--- src/rtl/status_handshake_tx_if.sv ---
// rtl/status_handshake_tx_if.sv - status link bundle between monitor, transmitter and filter core
//
// Purpose: groups the status input, the four-phase data/req/ack link and the
// transmitter status flags so they travel as one port.
// Ports (signals):
//   status_in, status_valid : new status code from the monitor
//   data, req, ack          : four-phase link to the filter core
//   busy, tx_done, tx_error : transmitter progress / result pulses
//   fault, last_sent        : sticky failure flag, last delivered code
// Modports:
//   master : the transmitter side
//   slave  : the environment (monitor + filter core) side
interface status_handshake_tx_if #(
    parameter int DATA_W = 4
);
    logic [DATA_W-1:0] status_in;
    logic              status_valid;
    logic [DATA_W-1:0] data;
    logic              req;
    logic              ack;
    logic              busy;
    logic              tx_done;
    logic              tx_error;
    logic              fault;
    logic [DATA_W-1:0] last_sent;

    modport master (
        input  status_in,
        input  status_valid,
        input  ack,
        output data,
        output req,
        output busy,
        output tx_done,
        output tx_error,
        output fault,
        output last_sent
    );

    modport slave (
        output status_in,
        output status_valid,
        output ack,
        input  data,
        input  req,
        input  busy,
        input  tx_done,
        input  tx_error,
        input  fault,
        input  last_sent
    );
endinterface

--- src/rtl/status_handshake_tx.sv ---
// rtl/status_handshake_tx.sv - four-phase status link transmitter with change filter, timeout, retry and refresh
//
// Purpose: forwards changed water-quality status codes to the filter core over
// a data/req/ack four-phase handshake. Data is frozen while req is high, a
// missing or stuck ack aborts the attempt after ACK_TIMEOUT_CYCLES, failed
// attempts are retried after a backoff, and the last delivered code can be
// re-sent periodically.
// Ports:
//   clk   : system clock
//   reset : synchronous, active-high reset
//   bus   : status_handshake_tx_if.master (status_in/status_valid in,
//           data/req out, ack in, busy/tx_done/tx_error/fault/last_sent out)
module status_handshake_tx #(
    parameter int DATA_W             = 4,
    parameter int ACK_TIMEOUT_CYCLES = 1000,
    parameter int MAX_RETRIES        = 3,
    parameter int BACKOFF_CYCLES     = 100,
    parameter int REFRESH_CYCLES     = 0
) (
    input  logic                  clk,
    input  logic                  reset,
    status_handshake_tx_if.master bus
);

    // Limits are clamped to at least 1 so every comparison stays meaningful.
    localparam int ACK_LIM = (ACK_TIMEOUT_CYCLES > 0) ? ACK_TIMEOUT_CYCLES : 1;
    localparam int BO_LIM  = (BACKOFF_CYCLES > 0) ? BACKOFF_CYCLES : 1;
    localparam int REF_LIM = (REFRESH_CYCLES > 0) ? REFRESH_CYCLES : 1;
    localparam int TMAX_AB = (ACK_LIM > BO_LIM) ? ACK_LIM : BO_LIM;
    localparam int TMAX    = (TMAX_AB > REF_LIM) ? TMAX_AB : REF_LIM;
    localparam int TW      = $clog2(TMAX + 2);
    localparam int RW      = $clog2(MAX_RETRIES + 2);

    localparam logic [TW:0]   ACK_LIM_V = (TW+1)'(ACK_LIM);
    localparam logic [TW:0]   BO_LIM_V  = (TW+1)'(BO_LIM);
    localparam logic [TW:0]   REF_LIM_V = (TW+1)'(REF_LIM);
    localparam logic [RW-1:0] MAX_R_V   = RW'(MAX_RETRIES);

    typedef enum logic [2:0] {
        IDLE,
        WAIT_ACK_HI,
        WAIT_ACK_LO,
        BACKOFF,
        DONE
    } state_t;

    state_t            state_q, state_d;
    logic [DATA_W-1:0] data_q, data_d;
    logic              req_q, req_d;
    logic              pending_q, pending_d;
    logic [DATA_W-1:0] pend_code_q, pend_code_d;
    logic [DATA_W-1:0] last_sent_q, last_sent_d;
    logic [TW-1:0]     timer_q, timer_d;
    logic [TW-1:0]     refresh_q, refresh_d;
    logic [RW-1:0]     retry_q, retry_d;
    logic              tx_error_q, tx_error_d;
    logic              fault_q, fault_d;

    logic              new_code;
    logic              attempt_failed;
    logic [TW:0]       timer_inc;
    logic [TW:0]       refresh_inc;
    logic [TW-1:0]     timer_sat;
    logic [TW-1:0]     refresh_sat;

    // timer_inc is the number of cycles spent in the current phase including
    // this one; the saturating copies never wrap.
    assign timer_inc   = {1'b0, timer_q} + 1'b1;
    assign refresh_inc = {1'b0, refresh_q} + 1'b1;
    assign timer_sat   = (&timer_q) ? timer_q : timer_q + 1'b1;
    assign refresh_sat = (&refresh_q) ? refresh_q : refresh_q + 1'b1;

    // The change filter compares against the last delivered code, not the
    // code in flight.
    assign new_code = bus.status_valid && (bus.status_in != last_sent_q);

    always_comb begin
        state_d        = state_q;
        data_d         = data_q;
        req_d          = req_q;
        pending_d      = pending_q;
        pend_code_d    = pend_code_q;
        last_sent_d    = last_sent_q;
        timer_d        = timer_sat;
        refresh_d      = '0;
        retry_d        = retry_q;
        tx_error_d     = 1'b0;
        fault_d        = fault_q;
        attempt_failed = 1'b0;

        // Pending register: latest code wins; a repeat of last_sent cancels.
        if (bus.status_valid) begin
            if (new_code) begin
                pending_d   = 1'b1;
                pend_code_d = bus.status_in;
            end else begin
                pending_d = 1'b0;
            end
        end

        case (state_q)
            IDLE: begin
                refresh_d = refresh_sat;
                if (bus.status_valid) begin
                    if (new_code) begin
                        data_d    = bus.status_in;
                        req_d     = 1'b1;
                        timer_d   = '0;
                        pending_d = 1'b0;
                        refresh_d = '0;
                        state_d   = WAIT_ACK_HI;
                    end
                end else if (pending_q) begin
                    data_d    = pend_code_q;
                    req_d     = 1'b1;
                    timer_d   = '0;
                    pending_d = 1'b0;
                    refresh_d = '0;
                    state_d   = WAIT_ACK_HI;
                end else if ((REFRESH_CYCLES > 0) && (refresh_inc >= REF_LIM_V)) begin
                    data_d    = last_sent_q;
                    req_d     = 1'b1;
                    timer_d   = '0;
                    refresh_d = '0;
                    state_d   = WAIT_ACK_HI;
                end
            end

            WAIT_ACK_HI: begin
                // ack wins over a timeout in the same cycle.
                if (bus.ack) begin
                    req_d   = 1'b0;
                    timer_d = '0;
                    state_d = WAIT_ACK_LO;
                end else if (timer_inc >= ACK_LIM_V) begin
                    attempt_failed = 1'b1;
                end
            end

            WAIT_ACK_LO: begin
                if (!bus.ack) begin
                    last_sent_d = data_q;
                    state_d     = DONE;
                    // A pending copy of the code just delivered is now redundant.
                    if (pending_d && (pend_code_d == data_q)) begin
                        pending_d = 1'b0;
                    end
                end else if (timer_inc >= ACK_LIM_V) begin
                    attempt_failed = 1'b1;
                end
            end

            BACKOFF: begin
                // Never raise req again while the receiver still holds ack.
                if ((timer_inc >= BO_LIM_V) && !bus.ack) begin
                    req_d   = 1'b1;
                    timer_d = '0;
                    state_d = WAIT_ACK_HI;
                    if (pending_d) begin
                        data_d    = pend_code_d;
                        pending_d = 1'b0;
                    end
                end
            end

            DONE: begin
                fault_d = 1'b0;
                retry_d = '0;
                state_d = IDLE;
            end

            default: begin
                req_d   = 1'b0;
                state_d = IDLE;
            end
        endcase

        if (attempt_failed) begin
            req_d   = 1'b0;
            timer_d = '0;
            if (retry_q < MAX_R_V) begin
                retry_d = retry_q + 1'b1;
                state_d = BACKOFF;
            end else begin
                tx_error_d = 1'b1;
                fault_d    = 1'b1;
                retry_d    = '0;
                state_d    = IDLE;
            end
        end
    end

    always_ff @(posedge clk) begin
        if (reset) begin
            state_q     <= IDLE;
            data_q      <= '0;
            req_q       <= 1'b0;
            pending_q   <= 1'b0;
            pend_code_q <= '0;
            last_sent_q <= '0;
            timer_q     <= '0;
            refresh_q   <= '0;
            retry_q     <= '0;
            tx_error_q  <= 1'b0;
            fault_q     <= 1'b0;
        end else begin
            state_q     <= state_d;
            data_q      <= data_d;
            req_q       <= req_d;
            pending_q   <= pending_d;
            pend_code_q <= pend_code_d;
            last_sent_q <= last_sent_d;
            timer_q     <= timer_d;
            refresh_q   <= refresh_d;
            retry_q     <= retry_d;
            tx_error_q  <= tx_error_d;
            fault_q     <= fault_d;
        end
    end

    assign bus.data      = data_q;
    assign bus.req       = req_q;
    assign bus.busy      = (state_q != IDLE);
    assign bus.tx_done   = (state_q == DONE);
    assign bus.tx_error  = tx_error_q;
    assign bus.fault     = fault_q;
    assign bus.last_sent = last_sent_q;

endmodule
--- src/flat_wrapper.sv ---
// flat-port wrapper written by rule: the top's interface ports become plain ports
module status_handshake_tx_flat 
#(
    parameter int DATA_W             = 4,
    parameter int ACK_TIMEOUT_CYCLES = 1000,
    parameter int MAX_RETRIES        = 3,
    parameter int BACKOFF_CYCLES     = 100,
    parameter int REFRESH_CYCLES     = 0
)
  (clk, reset, bus_status_in, bus_status_valid, bus_ack, bus_data, bus_req, bus_busy, bus_tx_done, bus_tx_error, bus_fault, bus_last_sent);
  status_handshake_tx_if #(.DATA_W(DATA_W)) bus_i ();
  input  logic clk;
  input  logic reset;
  input wire logic [$bits(bus_i.status_in)-1:0] bus_status_in;
  input wire logic [$bits(bus_i.status_valid)-1:0] bus_status_valid;
  input wire logic [$bits(bus_i.ack)-1:0] bus_ack;
  output wire logic [$bits(bus_i.data)-1:0] bus_data;
  output wire logic [$bits(bus_i.req)-1:0] bus_req;
  output wire logic [$bits(bus_i.busy)-1:0] bus_busy;
  output wire logic [$bits(bus_i.tx_done)-1:0] bus_tx_done;
  output wire logic [$bits(bus_i.tx_error)-1:0] bus_tx_error;
  output wire logic [$bits(bus_i.fault)-1:0] bus_fault;
  output wire logic [$bits(bus_i.last_sent)-1:0] bus_last_sent;
  assign bus_i.status_in = bus_status_in;
  assign bus_i.status_valid = bus_status_valid;
  assign bus_i.ack = bus_ack;
  assign bus_data = bus_i.data;
  assign bus_req = bus_i.req;
  assign bus_busy = bus_i.busy;
  assign bus_tx_done = bus_i.tx_done;
  assign bus_tx_error = bus_i.tx_error;
  assign bus_fault = bus_i.fault;
  assign bus_last_sent = bus_i.last_sent;
  status_handshake_tx #(.DATA_W(DATA_W), .ACK_TIMEOUT_CYCLES(ACK_TIMEOUT_CYCLES), .MAX_RETRIES(MAX_RETRIES), .BACKOFF_CYCLES(BACKOFF_CYCLES), .REFRESH_CYCLES(REFRESH_CYCLES)) u_core (.clk(clk), .reset(reset), .bus(bus_i));
endmodule
--- config.mk ---
export PLATFORM = asap7
export DESIGN_NAME = status_handshake_tx_flat
export DESIGN_NICKNAME = d
export VERILOG_FILES = /design/src/rtl/status_handshake_tx_if.sv /design/src/rtl/status_handshake_tx.sv /design/src/flat_wrapper.sv
export SDC_FILE = /design/constraint.sdc
export NUM_CORES = 1
export LEC_CHECK = 0
export ABC_AREA = 1
export CELL_PAD_IN_SITES_DETAIL_PLACEMENT = 1
export CELL_PAD_IN_SITES_GLOBAL_PLACEMENT = 1
export CORE_MARGIN = 1.2
export CORE_UTILIZATION = 35
export CORNER = BC
export DETAILED_ROUTE_END_ITERATION = 12
export DONT_BUFFER_PORTS = 1
export PLACE_DENSITY_LB_ADDON = 0.1
export SLEW_MARGIN = 20
export SYNTH_ARGS = -nofsm -noshare
export SYNTH_HDL_FRONTEND = slang
export SYNTH_SLANG_ARGS = --single-unit
--- constraint.sdc ---
# times in ps, capacitances in fF
create_clock -name clk -period 300 [get_ports clk]
set_input_delay 15 -clock clk [delete_from_list [all_inputs] [get_ports clk]]
set_output_delay 15 -clock clk [all_outputs]
set_load 0.5 [all_outputs]
==> results of run 1 <==
-- timing repair --
item / CTS / global route
endpoints found under the hold margin: 24 / 0
hold buffers: 9 / 0
gates resized for setup: 0 / 0
-- worst max-delay path: stages, from the launching register on --
cell	delay, ps
DFFHQNx1	51
NOR2x2	22
NAND2x2	24
XOR2x2	29
NOR3x1	10
OAI21x1	9
AOI21x1	20
NOR2x2	27
NAND2x2	29
AND3x2	27
-- through the flow --
stage          hold WS (ps)  utilization  instances
2_1_floorplan          23.3            -        274
3_3_place_gp           13.2        0.380        340
3_5_place_dp           11.7        0.380        340
4_1_cts                4.03        0.395        357
5_1_grt                4.27        0.395        357
6_report               3.81        0.395        357
-- cell families (layout without fill, tap and decap cells) --
logic type      Yosys count  count (layout)  share of synthesized area
buf+inv                  51              64                     0.0784
compound gates           64              64                      0.220
flops                    31              31                      0.273
xor+xnor                  8               8                     0.0388
simple gates            120             120                      0.390
-- area by class of cell --
type | instances | area, um2 | share of cell area
Inverter | 45 | 2.04 | 0.0566
Sequential cell | 31 | 9.04 | 0.251
Multi-Input combinational cell | 192 | 21.4 | 0.595
Clock buffer | 8 | 0.671 | 0.0186
Tap cell | 70 | 2.04 | 0.0566
Timing Repair Buffer | 11 | 0.831 | 0.0230
-- routing by layer --
layer	track usage	part of all wire	vias to the layer above
M7	0	0	-
M6	0	0	0
M5	0.0146	0.036	0
M4	0.0161	0.042	24
M3	0.113	0.47	67
M2	0.138	0.45	1208
M1	-	-	902
-- flip-flops by register name (all words and copies together), names as in the netlist --
register and cells:
u_core.bus.fault 1, u_core.bus.data 4, u_core.retry_q 2, u_core.pend_code_q 4, u_core.bus.req 1, u_core.bus.tx_error 1
u_core.pending_q 1, u_core.bus.last_sent 4, u_core.timer_q 10, u_core.state_q 3
-- power breakdown --
group | internal (W) | total, W | switching (W)
Combinational | 0.0000974 | 0.000263 | 0.000165
Sequential | 0.000191 | 0.000208 | 0.0000171
Clock | 0.0000426 | 0.0000987 | 0.0000561
-- cells in the final DEF (no fill, tap or decap), types with 2 or more instances in the layout --
cell type	n
AND2x2	7
AND3x1	8
AND3x2	9
AO21x1	6
AOI211x1	2
AOI21x1	22
BUFx2	15
BUFx3	2
BUFx4f	2
DFFHQNx1	31
INVx1	42
INVx2	2
NAND2x1	38
NAND2x2	7
NAND3x1	11
NOR2x1	23
NOR2x2	10
NOR3x1	3
OA211x2	6
OA21x2	9
OAI21x1	19
XNOR2x2	4
XOR2x2	4
-- worst paths after layout --
check	to	depth (start not counted)	slack (ps)
setup / recovery	u_core.timer_q[5]	9	40
hold reg to reg	u_core.bus.fault	2	46
hold / removal	u_core.retry_q[1]	2	4
setup reg to reg	u_core.timer_q[5]	9	40
==> flow_summary_export.csv, run 1 <==
group,metric,value,unit
routing,routed_via_density,6.17,
finish,area_delta_synth_final,9.03,%
grt,globalRouteOverflowTotal,0,
finish,diodes,0,
floorplanning,die_h,12.1,um
yosys,synth.net_count,282,
setup_path,arrival,290,ps
floorplanning,ioPinCount,21,
placed_design,place_congestion,0.533,
min_path,hp-class,"in -> reg",
finish,fillers,579,
timing,tns,0,ps
setup_path,crit_type,"reg -> reg",
routing,wl_per_cell,1.86,um
yosys,synthCells,274,
clock_network,htreeDepth,2,
yosys,postSynth.asyncResetShare,0,
setup_path,crit_fanout,10,
floorplanning,dieArea,147,um2
grt,grt_pass1_wl,1100,um
yosys,ys_top_cells_by_area,"DFFHQNx1 (27%), NAND2x1 (10%), AOI21x1 (7.8%), OAI21x1 (6.7%), NOR2x1 (6.1%)",
floorplanning,core_region_area,91.3,um2
placed_design,place_ws,37.3,ps
min_path,hold_path.startpoint,"reset",
timing,fin_worst_skew,2.94,ps
setup_path,cp.required,330,ps
yosys,yosysUniqueCellTypes,28,
routing,wirelength_m2,299,um
grt,grt_pass1_vias,2189,
grt,grt_use_total,0.0581,
yosys,synth_area_per_cell,0.121,um2
yosys,synth_top_area_share,0.273,
clock_network,cts.path.max_buffers,2,
setup_path,r2r_start,"u_core.timer_q[0]",
placed_design,port_buffers,0,
yosys,yosysTopAreaCell,"DFFHQNx1",
pwr,power.leakage,22.2,nW
yosys,yosysSeqAreaShare,0.273,
yosys,synthesis.area,33.1,um2
pwr,power_density,15800,nW/um2
timing,max-slew-margin-rel,0.742,
routing,wirelength,664,um
floorplanning,die_w,12.1,um
pwr,p_total,0.000569,W
timing,fmax,3850,MHz
routing,drc,0,
clock_network,clock_sinks,31,
timing,fin_crit_sh,0.866,
clock_network,cts_setup_buffers,0,
routing,drt_pass1_iterations,2,
yosys,yosysWarningCount,1,
placed_design,placed_cell_area,34.7,um2
yosys,synth_most_common_cell,"INVx1",
clock_network,clk_latency,37,ps
floorplanning,rows,35,
setup_path,startpoint_type,"flip-flop",
routing,ant_nets,0,
pwr,peakVddDrop,0.00321,V
timing,hold_viol,0,
timing,rsz0062_at_grt,"no",
finish,drive_above_1_share,0.279,
routing,wl_m3,312,um
clock_network,cts_buffers,5,
clock_network,cts_root_buffer,"BUFx2",
timing,worst_slew_pin_slew,82.6,ps
timing,min_period,260,ps
yosys,synth_common_cells,"INVx1 (42), NAND2x1 (38), DFFHQNx1 (31)",
timing,slew_violations,0,
placed_design,place_hpwl,520,um
timing,fin_ws,40.1,ps
routing,dr_wl_m4,28,um
yosys,synth-seq-cells,31,
outcome,status,"finished clean",
routing,vias,2201,
clock_network,cts_tree,"built",
clock_network,clk_pin_slew_worst_paths,23,ps
run,maxCapViolCount,0,
yosys,dominantRegCellSynth,"DFFHQNx1",
grt,grt_max_degree,16,
finish,fin_nets,294,
setup_path,cp-end-kind,"flip-flop",
finish,fin_area,36.1,um2
routing,drt-initial-drc-count,40,
floorplanning,start_util,0.362,
setup_path,worstSetupStartpoint,"u_core.timer_q[0]",
timing,setup_viol,0,
No activity file was read; power rests on OpenSTA's default activity.
==> run 2: changes to the inputs <==
--- a/config.mk
+++ b/config.mk
@@ -5,7 +5,6 @@
 export SDC_FILE = /design/constraint.sdc
 export NUM_CORES = 1
 export LEC_CHECK = 0
-export ABC_AREA = 1
 export CELL_PAD_IN_SITES_DETAIL_PLACEMENT = 1
 export CELL_PAD_IN_SITES_GLOBAL_PLACEMENT = 1
 export CORE_MARGIN = 1.2
@@ -14,7 +13,6 @@
 export DETAILED_ROUTE_END_ITERATION = 12
 export DONT_BUFFER_PORTS = 1
 export PLACE_DENSITY_LB_ADDON = 0.1
-export SLEW_MARGIN = 20
 export SYNTH_ARGS = -nofsm -noshare
 export SYNTH_HDL_FRONTEND = slang
 export SYNTH_SLANG_ARGS = --single-unit
==> run 2 against run 1 <==
Against the previous run: sequential cell count unchanged; clock power increased by 9%; clock-buffer cell count unchanged; sequential power rose by 9.6%; final cell count is 17% lower; critical path type unchanged; critical endpoint is now u_core.timer_q[8]; largest cell class unchanged; highest routed layer unchanged.
==> flow_summary_export.csv, run 2 <==
group,metric,value,unit
routing,ant_nets,0,
yosys,synthesis.area,27.7,um2
finish,diodes,0,
timing,max-slew-margin-rel,0.735,
routing,drc,0,
pwr,peakVddDrop,0.00404,V
timing,holdWs,2.62,ps
clock_network,clk_pin_slew_worst_paths,23,ps
timing,fin_worst_skew,3.96,ps
grt,globalRouteOverflowTotal,0,
setup_path,rrSetupSlack,63,ps
routing,wirelength,582,um
min_path,hp-class,"in -> reg",
clock_network,cts_root_buffer,"BUFx2",
finish,layout_common_cells,"DFFHQNx1 (31), INVx1 (26), BUFx2 (21)",
placed_design,port_buffers,0,
yosys,synth_comb_area_leader,"simple AND/OR/NAND/NOR gates",
pwr,power_density,17700,nW/um2
floorplanning,rows,32,
placed_design,place_hpwl,440,um
clock_network,cts_buffers,5,
setup_path,crit_fanout,11,
floorplanning,core_region_area,76.0,um2
yosys,synth_compound_area_frac,0.259,
timing,fmax,4220,MHz
yosys,synth-seq-cells,31,
yosys,synth_xor_area_frac,0.0832,
timing,min_period,237,ps
min_path,min_delay_path_depth,2,
routing,drt-initial-drc-count,23,
yosys,synth_top_area_share,0.326,
grt,grt_max_degree,18,
floorplanning,ioPinCount,21,
clock_network,cts_setup_buffers,0,
run,maxCapViolCount,0,
setup_path,cp-end-kind,"flip-flop",
pwr,power.leakage,18.8,nW
timing,setup_viol,0,
yosys,yosysSeqAreaShare,0.326,
yosys,ys_top_cells_by_area,"DFFHQNx1 (33%), OA211x2 (8.0%), NAND2x1 (5.7%), OR3x1 (5.1%), AO21x1 (4.1%)",
clock_network,cts.path.max_buffers,2,
timing,fin_crit_sh,0.789,
clock_network,cts_tree,"built",
yosys,yosys.area_share.simple,0.265,
clock_network,cts_hold_buffers,14,
finish,area_delta_synth_final,10.6,%
finish,drive_above_1_share,0.338,
clock_network,clock_sinks,31,
routing,routed_via_density,6.55,
timing,tns,0,ps
clock_network,clk_latency,38,ps
floorplanning,start_util,0.364,
grt,grt_use_total,0.0575,
floorplanning,dieArea,128,um2
yosys,synth_common_cells,"DFFHQNx1 (31), INVx1 (26), OA211x2 (19)",
grt,grt_pass1_wl,930,um
finish,final_common_cell,"DFFHQNx1",
setup_path,startpoint_type,"flip-flop",
grt,grt_pass1_vias,1965,
timing,worst_slew_pin_slew,84.7,ps
yosys,synthCells,221,
yosys,synth_most_common_cell,"DFFHQNx1",
yosys,yosysWarningCount,1,
clock_network,post_cts_resized,0,
finish,regMostFlops,"u_core.timer_q",
finish,largest_reg_flops,10,
routing,vias,1952,
clock_network,htreeDepth,2,
yosys,postSynth.asyncResetShare,0,
setup_path,reg2reg_depth,6,
timing,hold_viol,0,
setup_path,arrival,266,ps
timing,rsz0062_at_grt,"no",
yosys,synth_area_per_cell,0.125,um2
outcome,status,"finished clean",
finish,fin_nets,241,
placed_design,place_congestion,0.512,
floorplanning,die_h,11.3,um
setup_path,crit_type,"reg -> reg",
setup_path,cp.required,329,ps
routing,wl_per_cell,1.95,um
yosys,dominantRegCellSynth,"DFFHQNx1",
floorplanning,die_w,11.3,um
timing,slew_violations,0,
routing,drt_pass1_iterations,4,
yosys,synth.net_count,229,
yosys,yosysUniqueCellTypes,31,
yosys,yosysTopAreaCell,"DFFHQNx1",
placed_design,place_ws,65.3,ps
yosys,synth_adder_area_share,0,
timing,fin_ws,63.2,ps
[run 2: cell types whose count changed in the layout (fill, tap and decap cells not counted), sizes merged, moves of 4 or more]
cell | before | now
OAI21 | 19 | 1
OA211 | 6 | 19
OR3 | 0 | 16
AO21 | 6 | 14
NAND2 | 45 | 18
INV | 45 | 26
OR2 | 1 | 5
NAND3 | 11 | 0
AND3 | 17 | 10
OR4 | 0 | 5
NOR2 | 33 | 12
AOI21 | 22 | 5
[run 2: path summary, 6_finish.rpt]
path / from / endpoint
max: u_core.state_q[2] / u_core.timer_q[8]
min reg2reg: u_core.timer_q[0] / u_core.timer_q[0]
min: reset / u_core.timer_q[8]
max reg2reg: u_core.state_q[2] / u_core.timer_q[8]
[run 2: final cells by class]
cell class | count | area (um2)
multi-input cells | 155 | 16.8
fillers | 505 | 45.4
flip-flops and latches | 31 | 9.04
well taps | 64 | 1.87
clock buffers | 8 | 0.744
inverters | 26 | 1.14
repair buffers | 14 | 1.02
[run 2: cells by family after synthesis]
kind of cell,Yosys count
DFF,31
and+or+nand+nor,80
buffers and inverters,35
AOI/OAI and AO/OA,61
xor gates and xnor gates,14
[run 2: where the power goes]
| part | leakage, nW | switching, W | internal, W |
|---|---|---|---|
| clock | 0.533 | 0.0000545 | 0.0000532 |
| sequential | 5.06 | 0.0000318 | 0.000196 |
| combinational | 13.2 | 0.0000993 | 0.000109 |
[run 2: per-layer routing]
layer / track usage / up-vias / wire, um
M1: - / 787 / -
M2: 0.121 / 1080 / 238
M3: 0.120 / 70 / 284
M4: 0.0241 / 15 / 43
M5: 0.0136 / 0 / 16
M6: 0 / 0 / 0
M7: 0 / - / 0
[run 2: critical path: stages, from the launching register on]
cell	delay, ps
DFFHQNx1	55
INVx1	25
OR5x1	24
AOI21x1	6
OA211x2	41
AOI211x1	45
AND3x1	28
[run 2: stage by stage]
step / cell area (um2) / utilization / std cells / total power [W]
floorplan: 27.7 / - / 221 / 0.000418
global placement: 28.9 / 0.379 / 276 / 0.000435
detailed placement: 28.9 / 0.379 / 276 / 0.000437
CTS: 30.6 / 0.403 / 298 / 0.000546
global route: 30.6 / 0.403 / 298 / 0.000563
finish: 30.6 / 0.403 / 298 / 0.000543
==> run 3: changes to the inputs <==
==> constraint.sdc (replaced) <==
# times in ps, capacitances in fF
create_clock -name clk -period 230 [get_ports clk]
set_input_delay 11.5 -clock clk [delete_from_list [all_inputs] [get_ports clk]]
set_output_delay 11.5 -clock clk [all_outputs]
set_load 0.5 [all_outputs]
==> run 3 against run 2 <==
Against the previous run: power grew 43%; largest cell class unchanged; largest power group is now combinational cells; first-iteration DRC count decreased by 22%; worst hold slack improved by 1.1 ps; sequential power up 25%; setup slack lost 55 ps; global-route usage rose by 0.33 points; clock power increased by 77%; via count is 3.3% higher.
==> flow_summary_export.csv, run 3 (synthesis gave the netlist of run 2 again) <==
group,metric,value,unit
timing,fin_worst_skew,4.03,ps
outcome,status,"finished clean",
timing,max-slew-margin-rel,0.760,
routing,vias,2017,
pwr,combPwrFrac,0.389,
floorplanning,ioPinCount,21,
clock_network,cts.path.max_buffers,2,
timing,worst_slew_pin_slew,76.7,ps
floorplanning,die_h,11.3,um
routing,drc,0,
routing,drt_pass1_iterations,2,
setup_path,r2r-end,"u_core.pending_q",
grt,grt_pass1_vias,2049,
routing,wl_m3,309,um
routing,routed_via_density,6.51,
clock_network,post_cts_resized,0,
floorplanning,start_util,0.364,
finish,fin_nets,253,
clock_network,cts_root_buffer,"BUFx2",
setup_path,path_delay_family,"compound AO/OA/AOI/OAI gates",
pwr,p_clk_frac,0.246,
finish,area_delta_synth_final,15.5,%
grt,grt_use_total,0.0608,
clock_network,clk_latency,38,ps
timing,hold_viol,0,
setup_path,reg2reg_depth,6,
setup_path,arrival,248,ps
routing,wirelength,606,um
timing,holdWs,3.75,ps
routing,dr_wl_m4,47,um
routing,wl_per_cell,1.95,um
timing,rsz0062_at_grt,"no",
routing,routed.top_layer,"M5",
setup_path,rrSetupSlack,8,ps
timing,min_period,222,ps
grt,globalRouteOverflowTotal,0,
pwr,p_seq_frac,0.366,
setup_path,r2r_start,"u_core.bus.last_sent[3]",
placed_design,place_hpwl,451,um
pwr,internal-power,0.000529,W
finish,drive_above_1_share,0.370,
setup_path,crit_buf_inv,0,
timing,slew_violations,0,
routing,drt-initial-drc-count,18,
timing,fin_crit_sh,0.965,
floorplanning,dieArea,128,um2
placed_design,port_buffers,0,
setup_path,startpoint_type,"flip-flop",
floorplanning,rows,32,
finish,diodes,0,
grt,grt_pass1_wl,977,um
setup_path,crit_fanout,8,
clock_network,cts_tree,"built",
clock_network,cts_buffers,5,
clock_network,cts_setup_buffers,0,
pwr,peakVddDrop,0.00377,V
clock_network,clock_sinks,31,
pwr,p_sw_frac,0.321,
setup_path,path_cells,"XNOR2x2 > OR4x1 > OA211x2 > OA211x2 > AO21x1 > AOI211x1",
finish,largest_reg_flops,10,
timing,tns,0,ps
min_path,min_to,"u_core.bus.tx_error",
timing,fmax,4510,MHz
min_path,hp-class,"in -> reg",
setup_path,crit_cells,6,
setup_path,cp.required,256,ps
finish,final_common_cell,"DFFHQNx1",
finish,layout_common_cells,"DFFHQNx1 (31), INVx1 (26), BUFx2 (20)",
pwr,power.leakage,20.5,nW
grt,grt_max_degree,18,
clock_network,cts_hold_buffers,15,
floorplanning,core_region_area,76.0,um2
timing,setup_viol,0,
setup_path,cp-end-kind,"flip-flop",
setup_path,cp_common_cell,"OA211x2",
routing,wirelength_m2,234,um
setup_path,cpMaxStageDelayCell,"DFFHQNx1",
setup_path,slowest_delay,50,ps
run,maxCapViolCount,0,
floorplanning,die_w,11.3,um
pwr,p_switching,0.000251,W
min_path,min_delay_path_depth,2,
setup_path,crit_type,"reg -> reg",
finish,regMostFlops,"u_core.timer_q",
clock_network,htreeDepth,2,
placed_design,place_congestion,0.503,
pwr,power_density,24400,nW/um2
finish,fillers,503,
routing,ant_nets,0,
clock_network,clk_pin_slew_worst_paths,25,ps
min_path,hold_path.startpoint,"reset",
==> run 3: cell count changes in the layout (fill, tap and decap cells not counted), sizes merged <==
| cell | before | now |
|---|---|---|
| BUF | 22 | 34 |
==> run 3: layer usage <==
layer | vias to the layer above | global-route usage
M1 | 811 | -
M3 | 72 | 0.130
M5 | 0 | 0.0133
M2 | 1119 | 0.124
M4 | 15 | 0.0250
M6 | 0 | 0
M7 | - | 0
==> run 3: power groups by stage <==
stage | combinational, W | clock, W | sequential (W)
finish | 0.000303 | 0.000191 | 0.000285
global route | 0.000319 | 0.000201 | 0.000288
CTS | 0.000305 | 0.000194 | 0.000285
detailed placement | 0.000295 | 0 | 0.000294
global placement | 0.000292 | 0 | 0.000293
floorplan | 0.000245 | 0 | 0.000300
==> run 3: how the worst max path moves through the flow <==
stage	startpoint	end	slack, ps
floorplan	u_core.bus.last_sent[1]	u_core.timer_q[8]	21
detailed placement	u_core.bus.last_sent[3]	u_core.pending_q	12
finish	u_core.bus.last_sent[3]	u_core.pending_q	8
global placement	u_core.bus.last_sent[1]	u_core.pending_q	16
global route	u_core.bus.last_sent[3]	u_core.pending_q	1
CTS	u_core.bus.last_sent[3]	u_core.pending_q	9
==> run 3: stage by stage <==
step	cell area (um2)	cells	worst slack [ps]	power, W	utilization
finish	32.0	310	8.11	0.000779	0.420
global route	32.0	310	1.13	0.000808	0.420
CTS	32.0	310	9.16	0.000785	0.420
detailed placement	29.8	287	12.4	0.000589	0.392
global placement	29.8	287	16.1	0.000585	0.392
floorplan	27.7	221	20.8	0.000545	-
==> run 3: area by class of cell <==
| class | count | area [um2] | area share |
|---|---|---|---|
| Tap cell | 64 | 1.87 | 0.0584 |
| Multi-Input combinational cell | 155 | 16.8 | 0.526 |
| Sequential cell | 31 | 9.04 | 0.283 |
| Inverter | 26 | 1.14 | 0.0356 |
| Timing Repair Buffer | 26 | 2.06 | 0.0643 |
| Clock buffer | 8 | 1.06 | 0.0333 |
